## config.mk

```make
export PLATFORM = ihp-sg13g2
export DESIGN_NAME = batalha_rodadas_flat
export DESIGN_NICKNAME = d
export VERILOG_FILES = /design/src/rtl/batalha_rodadas_if.sv /design/src/rtl/batalha_rodadas.sv /design/src/flat_wrapper.sv
export SDC_FILE = /design/constraint.sdc
export NUM_CORES = 1
export LEC_CHECK = 0
export BUFFER_PORTS_ARGS = -buffer_cell sg13g2_buf_2
export CAP_MARGIN = 40
export CORE_MARGIN = 24
export CORE_UTILIZATION = 59
export CTS_CLUSTER_SIZE = 4
export DETAILED_ROUTE_END_ITERATION = 6
export PLACE_DENSITY = 0.86
export SLEW_MARGIN = 20
export SYNTH_ARGS = -nofsm -noshare
export SYNTH_HDL_FRONTEND = slang
export SYNTH_SLANG_ARGS = --single-unit
```

## constraint.sdc

```tcl
create_clock -name clk -period 2.3 [get_ports clk]
set_input_delay 0.46 -clock clk [delete_from_list [all_inputs] [get_ports clk]]
set_output_delay 0.46 -clock clk [all_outputs]
set_load 0.05 [all_outputs]
```

## src/rtl/batalha_rodadas_if.sv

```systemverilog
// Port bundle for batalha_rodadas: game control, the two player handshakes,
// round results, scores and the FSM state for debug visibility.
interface batalha_rodadas_if #(
  parameter int W      = 3,
  parameter int ROUNDS = 5
);
  localparam int CW = $clog2(ROUNDS + 1);

  logic          start;
  logic [W-1:0]  ja;
  logic          ja_valid;
  logic          ja_ready;
  logic [W-1:0]  jb;
  logic          jb_valid;
  logic          jb_ready;
  logic          err_a;
  logic          err_b;
  logic          res_valid;
  logic          res_hit;
  logic [CW-1:0] score_a;
  logic [CW-1:0] score_b;
  logic [CW-1:0] round;
  logic          done;
  logic [1:0]    winner;
  logic [2:0]    state_dbg;

  modport master (
    output start, ja, ja_valid, jb, jb_valid,
    input  ja_ready, jb_ready, err_a, err_b, res_valid, res_hit,
           score_a, score_b, round, done, winner, state_dbg
  );

  modport slave (
    input  start, ja, ja_valid, jb, jb_valid,
    output ja_ready, jb_ready, err_a, err_b, res_valid, res_hit,
           score_a, score_b, round, done, winner, state_dbg
  );
endinterface

```

## src/rtl/batalha_rodadas.sv

```systemverilog
// Multi-round code battle: A commits a code, B guesses its complement; the
// block judges each round, keeps scores, ends early on a decisive lead.
module batalha_rodadas #(
  parameter int W         = 3,
  parameter int ROUNDS    = 5,
  parameter int EARLY_END = 1
) (
  input  logic               clk,
  input  logic               rst,
  batalha_rodadas_if.slave   bus
);
  localparam int CW = $clog2(ROUNDS + 1);
  localparam logic [CW-1:0] ROUNDS_C = CW'(ROUNDS);
  localparam logic [CW-1:0] HALF_C   = CW'(ROUNDS / 2);
  localparam logic [W-1:0]  ONES     = '1;

  typedef enum logic [2:0] {
    IDLE   = 3'd0,
    WAIT_A = 3'd1,
    WAIT_B = 3'd2,
    JUDGE  = 3'd3,
    DONE   = 3'd4
  } state_t;

  state_t        state_q, state_d;
  logic [W-1:0]  a_q, b_q;
  logic [CW-1:0] sa_q, sb_q, rd_q;
  logic [CW-1:0] sa_n, sb_n, rd_n;
  logic          err_a_q, err_b_q, res_valid_q, res_hit_q, done_q;
  logic [1:0]    winner_q;

  logic ja_ill, jb_ill, hit_j, fin;
  logic acc_a, acc_b, rej_a, rej_b, clr_game;

  assign ja_ill = (bus.ja == '0) || (bus.ja == ONES);
  assign jb_ill = (bus.jb == '0) || (bus.jb == ONES);

  // Outcome of the round being judged, and the counters it produces.
  assign hit_j = (b_q == ~a_q);
  assign sa_n  = hit_j ? sa_q : sa_q + CW'(1);
  assign sb_n  = hit_j ? sb_q + CW'(1) : sb_q;
  assign rd_n  = rd_q + CW'(1);
  assign fin   = (rd_n == ROUNDS_C) ||
                 ((EARLY_END != 0) && ((sa_n > HALF_C) || (sb_n > HALF_C)));

  always_ff @(posedge clk) begin
    if (rst) state_q <= IDLE;
    else     state_q <= state_d;
  end

  // Handshake: a word moves on any cycle with valid && ready; ready is a pure
  // state decode, valid may stay high, and an illegal word is consumed but
  // rejected (the state holds and an error pulse follows).
  always_comb begin
    state_d  = state_q;
    acc_a    = 1'b0;
    acc_b    = 1'b0;
    rej_a    = 1'b0;
    rej_b    = 1'b0;
    clr_game = 1'b0;
    case (state_q)
      IDLE: begin
        if (bus.start) begin
          clr_game = 1'b1;
          state_d  = WAIT_A;
        end
      end
      WAIT_A: begin
        if (bus.ja_valid) begin
          if (ja_ill) rej_a = 1'b1;
          else begin
            acc_a   = 1'b1;
            state_d = WAIT_B;
          end
        end
      end
      WAIT_B: begin
        if (bus.jb_valid) begin
          if (jb_ill) rej_b = 1'b1;
          else begin
            acc_b   = 1'b1;
            state_d = JUDGE;
          end
        end
      end
      JUDGE: state_d = fin ? DONE : WAIT_A;
      DONE: begin
        if (bus.start) begin
          clr_game = 1'b1;
          state_d  = WAIT_A;
        end
      end
      default: state_d = IDLE;
    endcase
  end

  always_ff @(posedge clk) begin
    if (rst) begin
      a_q         <= '0;
      b_q         <= '0;
      sa_q        <= '0;
      sb_q        <= '0;
      rd_q        <= '0;
      err_a_q     <= 1'b0;
      err_b_q     <= 1'b0;
      res_valid_q <= 1'b0;
      res_hit_q   <= 1'b0;
      done_q      <= 1'b0;
      winner_q    <= 2'b00;
    end else begin
      err_a_q     <= rej_a;
      err_b_q     <= rej_b;
      res_valid_q <= acc_b;
      // Evaluated on the incoming guess so the strobe lands in the JUDGE cycle.
      res_hit_q   <= acc_b && (bus.jb == ~a_q);
      if (acc_a) a_q <= bus.ja;
      if (acc_b) b_q <= bus.jb;
      if (clr_game) begin
        sa_q     <= '0;
        sb_q     <= '0;
        rd_q     <= '0;
        done_q   <= 1'b0;
        winner_q <= 2'b00;
      end else if (state_q == JUDGE) begin
        sa_q <= sa_n;
        sb_q <= sb_n;
        rd_q <= rd_n;
        if (fin) begin
          done_q   <= 1'b1;
          winner_q <= (sa_n > sb_n) ? 2'b01 : (sb_n > sa_n) ? 2'b10 : 2'b11;
        end
      end
    end
  end

  assign bus.ja_ready  = (state_q == WAIT_A);
  assign bus.jb_ready  = (state_q == WAIT_B);
  assign bus.err_a     = err_a_q;
  assign bus.err_b     = err_b_q;
  assign bus.res_valid = res_valid_q;
  assign bus.res_hit   = res_hit_q;
  assign bus.score_a   = sa_q;
  assign bus.score_b   = sb_q;
  assign bus.round     = rd_q;
  assign bus.done      = done_q;
  assign bus.winner    = winner_q;
  assign bus.state_dbg = state_q;
endmodule

```

## src/flat_wrapper.sv

```systemverilog
// flat-port wrapper written by rule: the top's interface ports become plain ports
module batalha_rodadas_flat 
#(
  parameter int W         = 3,
  parameter int ROUNDS    = 5,
  parameter int EARLY_END = 1
)
  (clk, rst, bus_start, bus_ja, bus_ja_valid, bus_jb, bus_jb_valid, bus_ja_ready, bus_jb_ready, bus_err_a, bus_err_b, bus_res_valid, bus_res_hit, bus_score_a, bus_score_b, bus_round, bus_done, bus_winner, bus_state_dbg);
  batalha_rodadas_if #(.W(W), .ROUNDS(ROUNDS)) bus_i ();
  input  logic clk;
  input  logic rst;
  input wire logic [$bits(bus_i.start)-1:0] bus_start;
  input wire logic [$bits(bus_i.ja)-1:0] bus_ja;
  input wire logic [$bits(bus_i.ja_valid)-1:0] bus_ja_valid;
  input wire logic [$bits(bus_i.jb)-1:0] bus_jb;
  input wire logic [$bits(bus_i.jb_valid)-1:0] bus_jb_valid;
  output wire logic [$bits(bus_i.ja_ready)-1:0] bus_ja_ready;
  output wire logic [$bits(bus_i.jb_ready)-1:0] bus_jb_ready;
  output wire logic [$bits(bus_i.err_a)-1:0] bus_err_a;
  output wire logic [$bits(bus_i.err_b)-1:0] bus_err_b;
  output wire logic [$bits(bus_i.res_valid)-1:0] bus_res_valid;
  output wire logic [$bits(bus_i.res_hit)-1:0] bus_res_hit;
  output wire logic [$bits(bus_i.score_a)-1:0] bus_score_a;
  output wire logic [$bits(bus_i.score_b)-1:0] bus_score_b;
  output wire logic [$bits(bus_i.round)-1:0] bus_round;
  output wire logic [$bits(bus_i.done)-1:0] bus_done;
  output wire logic [$bits(bus_i.winner)-1:0] bus_winner;
  output wire logic [$bits(bus_i.state_dbg)-1:0] bus_state_dbg;
  assign bus_i.start = bus_start;
  assign bus_i.ja = bus_ja;
  assign bus_i.ja_valid = bus_ja_valid;
  assign bus_i.jb = bus_jb;
  assign bus_i.jb_valid = bus_jb_valid;
  assign bus_ja_ready = bus_i.ja_ready;
  assign bus_jb_ready = bus_i.jb_ready;
  assign bus_err_a = bus_i.err_a;
  assign bus_err_b = bus_i.err_b;
  assign bus_res_valid = bus_i.res_valid;
  assign bus_res_hit = bus_i.res_hit;
  assign bus_score_a = bus_i.score_a;
  assign bus_score_b = bus_i.score_b;
  assign bus_round = bus_i.round;
  assign bus_done = bus_i.done;
  assign bus_winner = bus_i.winner;
  assign bus_state_dbg = bus_i.state_dbg;
  batalha_rodadas #(.W(W), .ROUNDS(ROUNDS), .EARLY_END(EARLY_END)) u_core (.clk(clk), .rst(rst), .bus(bus_i));
endmodule
```

==> results.toml <==
[routing]
drt-initial-drc-count = 192
routed-via-count = 1305
drt_pass1_iterations = 4
wl_metal3_um = 2020
routed_wl_um = 4990
route.detailed.wl_per_inst_um = 21.5
drt-metal2-wl_um = 2730
drc = 0
routed_via_density = 5.63
postRouteAntennaNets = 0
dr_wl_metal4_um = 237

[power]
ir_drop_v = 0.00233
power_switching_uw = 152
seqPwrFrac_pct = 73.0
sw_frac_of_total_pct = 18.5
leakage_uw = 0.0852
pwr-share-clk_pct = 17.3
p_int_uw = 669
combinationalPowerShare_pct = 9.7
finalPower_uw = 821
cellPowerDensity_nw_per_um2 = 259

[floorplan]
fp.dieH_um = 115
coreArea_um2 = 4320
nWellTaps = 0
die_w_um = 115
num_rows = 17
die_area_um2 = 13300
io_pins = 32
start_util_pct = 61.8

[clocking]
worstSkewPairLatency_ns = 0.21
clockBufferDepth = 2
post-cts-setup-buffers = 0
cts-htree-levels = 2
ctsResizeCount = 0
cts_hold_buf = 0
cts.clk_slew.worst_paths_ns = 0.07
cts_buffers = 5
cts_tree = "built"
root_buffer = "buf_2"
cts_sinks = 25

[timing]
worst_slack_ns = 0.513
tightest_slew_ns = 0.320
fin_setup_tns_ns = 0
fin_crit_ns = 1.79
fin_crit_sh_pct = 77.7
slew-limit-headroom_pct = 87.2
drv_fanout = 0
grt_setup_unrepaired = "no"
finalHoldViolCount = 0
max_freq_mhz = 560
setup_viol = 0
slew_violations = 0
skew_ns = 0.00455

[worst_setup_path]
crit_path_max_fanout = 7
critPathCaptureType = "flip-flop"
critical-path-max-stage-delay_ns = 0.31
path_cells = "xor2_1 > nand3_1 > a221oi_1 > nand4_1 > mux2_1 > a21oi_2"
startpoint_type = "flip-flop"
cp_data_arrival_time_ns = 1.88
required_ns = 2.40
cp_slowest_cell = "a221oi_1"
crit_type = "flip-flop to flip-flop"

[placement]
dp_slack_ns = 0.556
port_buffers = 31
dp_hpwl_um = 4040
place_area_um2 = 3110
dp_cells = 224
gp_congestion = 0.488

[global_routing]
grt_pass1_vias = 1327
antenna_found_initial = 0
grt-ovfl-total = 0
grt_pass1_wl_um = 8140
track_usage_pct = 5.34
grt_max_degree = 9

[worst_hold_path]
worstHoldPathType = "flip-flop to flip-flop"

[outcome]
outcome = "completed"

[synth]
netlist.area_leader.share_pct = 45.9
avgSynthCellArea_um2 = 15.7
ys_types = 28
syn_inst = 170
synth_top_area_cell = "dfrbpq_1"
synthTopCellsByCount = "dfrbpq_1, a21oi_1, nor2_1"
synth_seq_cells = 25
ys_seq_area_share_pct = 45.9
synth_most_common_cell = "dfrbpq_1"
synth_area_leaders = "dfrbpq_1, xnor2_1, a21oi_1"
ys.flop_type = "dfrbpq_1"
netlist_area_um2 = 2670
synth_warnings = 1

[layout]
multi_input_area_um2 = 1370
seqCellArea_um2 = 1220
design_area_um2 = 3170
syn_to_final_growth_pct = 18.8
stdcell_count = 232
antennaDiodeCount = 0
nets = 242
nFillCells = 207
drive_above_1_share_pct = 16.8

[run]
cap_violations = 0
-- flip-flops by register name, summed over array words and instances (netlist names) --
| name | count |
|---|---|
| u_core.bus.score_a | 3 |
| u_core.bus.res_hit | 1 |
| u_core.bus.done | 1 |
| u_core.bus.round | 3 |
| u_core.bus.err_b | 1 |
| u_core.bus.err_a | 1 |
| u_core.bus.res_valid | 1 |
| u_core.b_q | 3 |
| u_core.bus.score_b | 3 |
| u_core.bus.state_dbg | 3 |
| u_core.a_q | 3 |
| u_core.bus.winner | 2 |
-- power groups by stage --
stage,Sequential [uW],Combinational [uW],Clock [uW]
after floorplan,619,47.8,0
after global placement,612,77.4,0
after detailed placement,613,79.1,0
after CTS,599,79.4,148
after global routing,598,87.4,167
final,600,79.9,142
-- path summary, 6_finish.rpt --
check                  startpoint                      end  slack (ns)  cells after the start
max reg2reg         u_core.a_q[1]  u_core.bus.state_dbg[0]        0.51                      6
min          u_core.bus.winner[0]     u_core.bus.winner[0]        0.30                      2
min reg2reg  u_core.bus.winner[0]     u_core.bus.winner[0]        0.30                      2
max                 u_core.a_q[1]  u_core.bus.state_dbg[0]        0.51                      6
-- cell families after synthesis --
| family | synth area share (%) |
|---|---|
| AND/OR/NAND/NOR | 28.4 |
| flip-flops | 45.9 |
| XOR/XNOR | 11.4 |
| AO/OA/AOI/OAI | 9.44 |
| other | 0.272 |
| buffers and inverters | 2.58 |
| multiplexers | 2.04 |
-- final cells by class --
type,count,area share [%]
multi-input combinational,134,43.2
clock inverter,3,0.515
clock buffer,5,1.43
sequential,25,38.6
tie,25,5.72
timing repair buffer,34,9.55
inverter,6,1.03
-- per-stage QoR --
| step | hold slack [ns] | utilization [%] |
|---|---|---|
| 6_report | 0.297 | 73.5 |
| 5_1_grt | 0.329 | 73.5 |
| 4_1_cts | 0.301 | 73.5 |
| 3_5_place_dp | 0.281 | 72.1 |
| 3_3_place_gp | 0.284 | 72.1 |
| 2_1_floorplan | 0.308 | - |
-- placed cells by master (no fill, tap or decap), types with 2 or more instances in the layout --
cell type  count
buf_2         36
dfrbpq_1      25
tiehi         25
a21oi_1       19
nor2_1        17
nand2_1       16
xnor2_1       12
nand2b_1      11
inv_1          9
xor2_1         9
nor3_1         7
nor2b_1        6
and2_1         6
nand3_1        6
nand4_1        5
a221oi_1       3
mux2_1         3
buf_1          3
nor4_1         2
nand3b_1       2
and3_1         2
and4_1         2
-- layer usage --
metal	vias up	track usage, %	part of all wire [%]
Metal4	0	0.309	4.7
Metal1	694	-	-
Metal5	-	0	0
Metal3	46	7.44	40
Metal2	565	14.5	55
-- critical path: cells and delay by family, from the launching register on --
kind / cells / cell delay, ns
AND/OR/NAND/NOR: 2 / 0.60
multiplexers: 1 / 0.19
XOR/XNOR: 1 / 0.25
flip-flops: 1 / 0.26
AO/OA/AOI/OAI: 2 / 0.38
(Power assumes the default switching activity.)
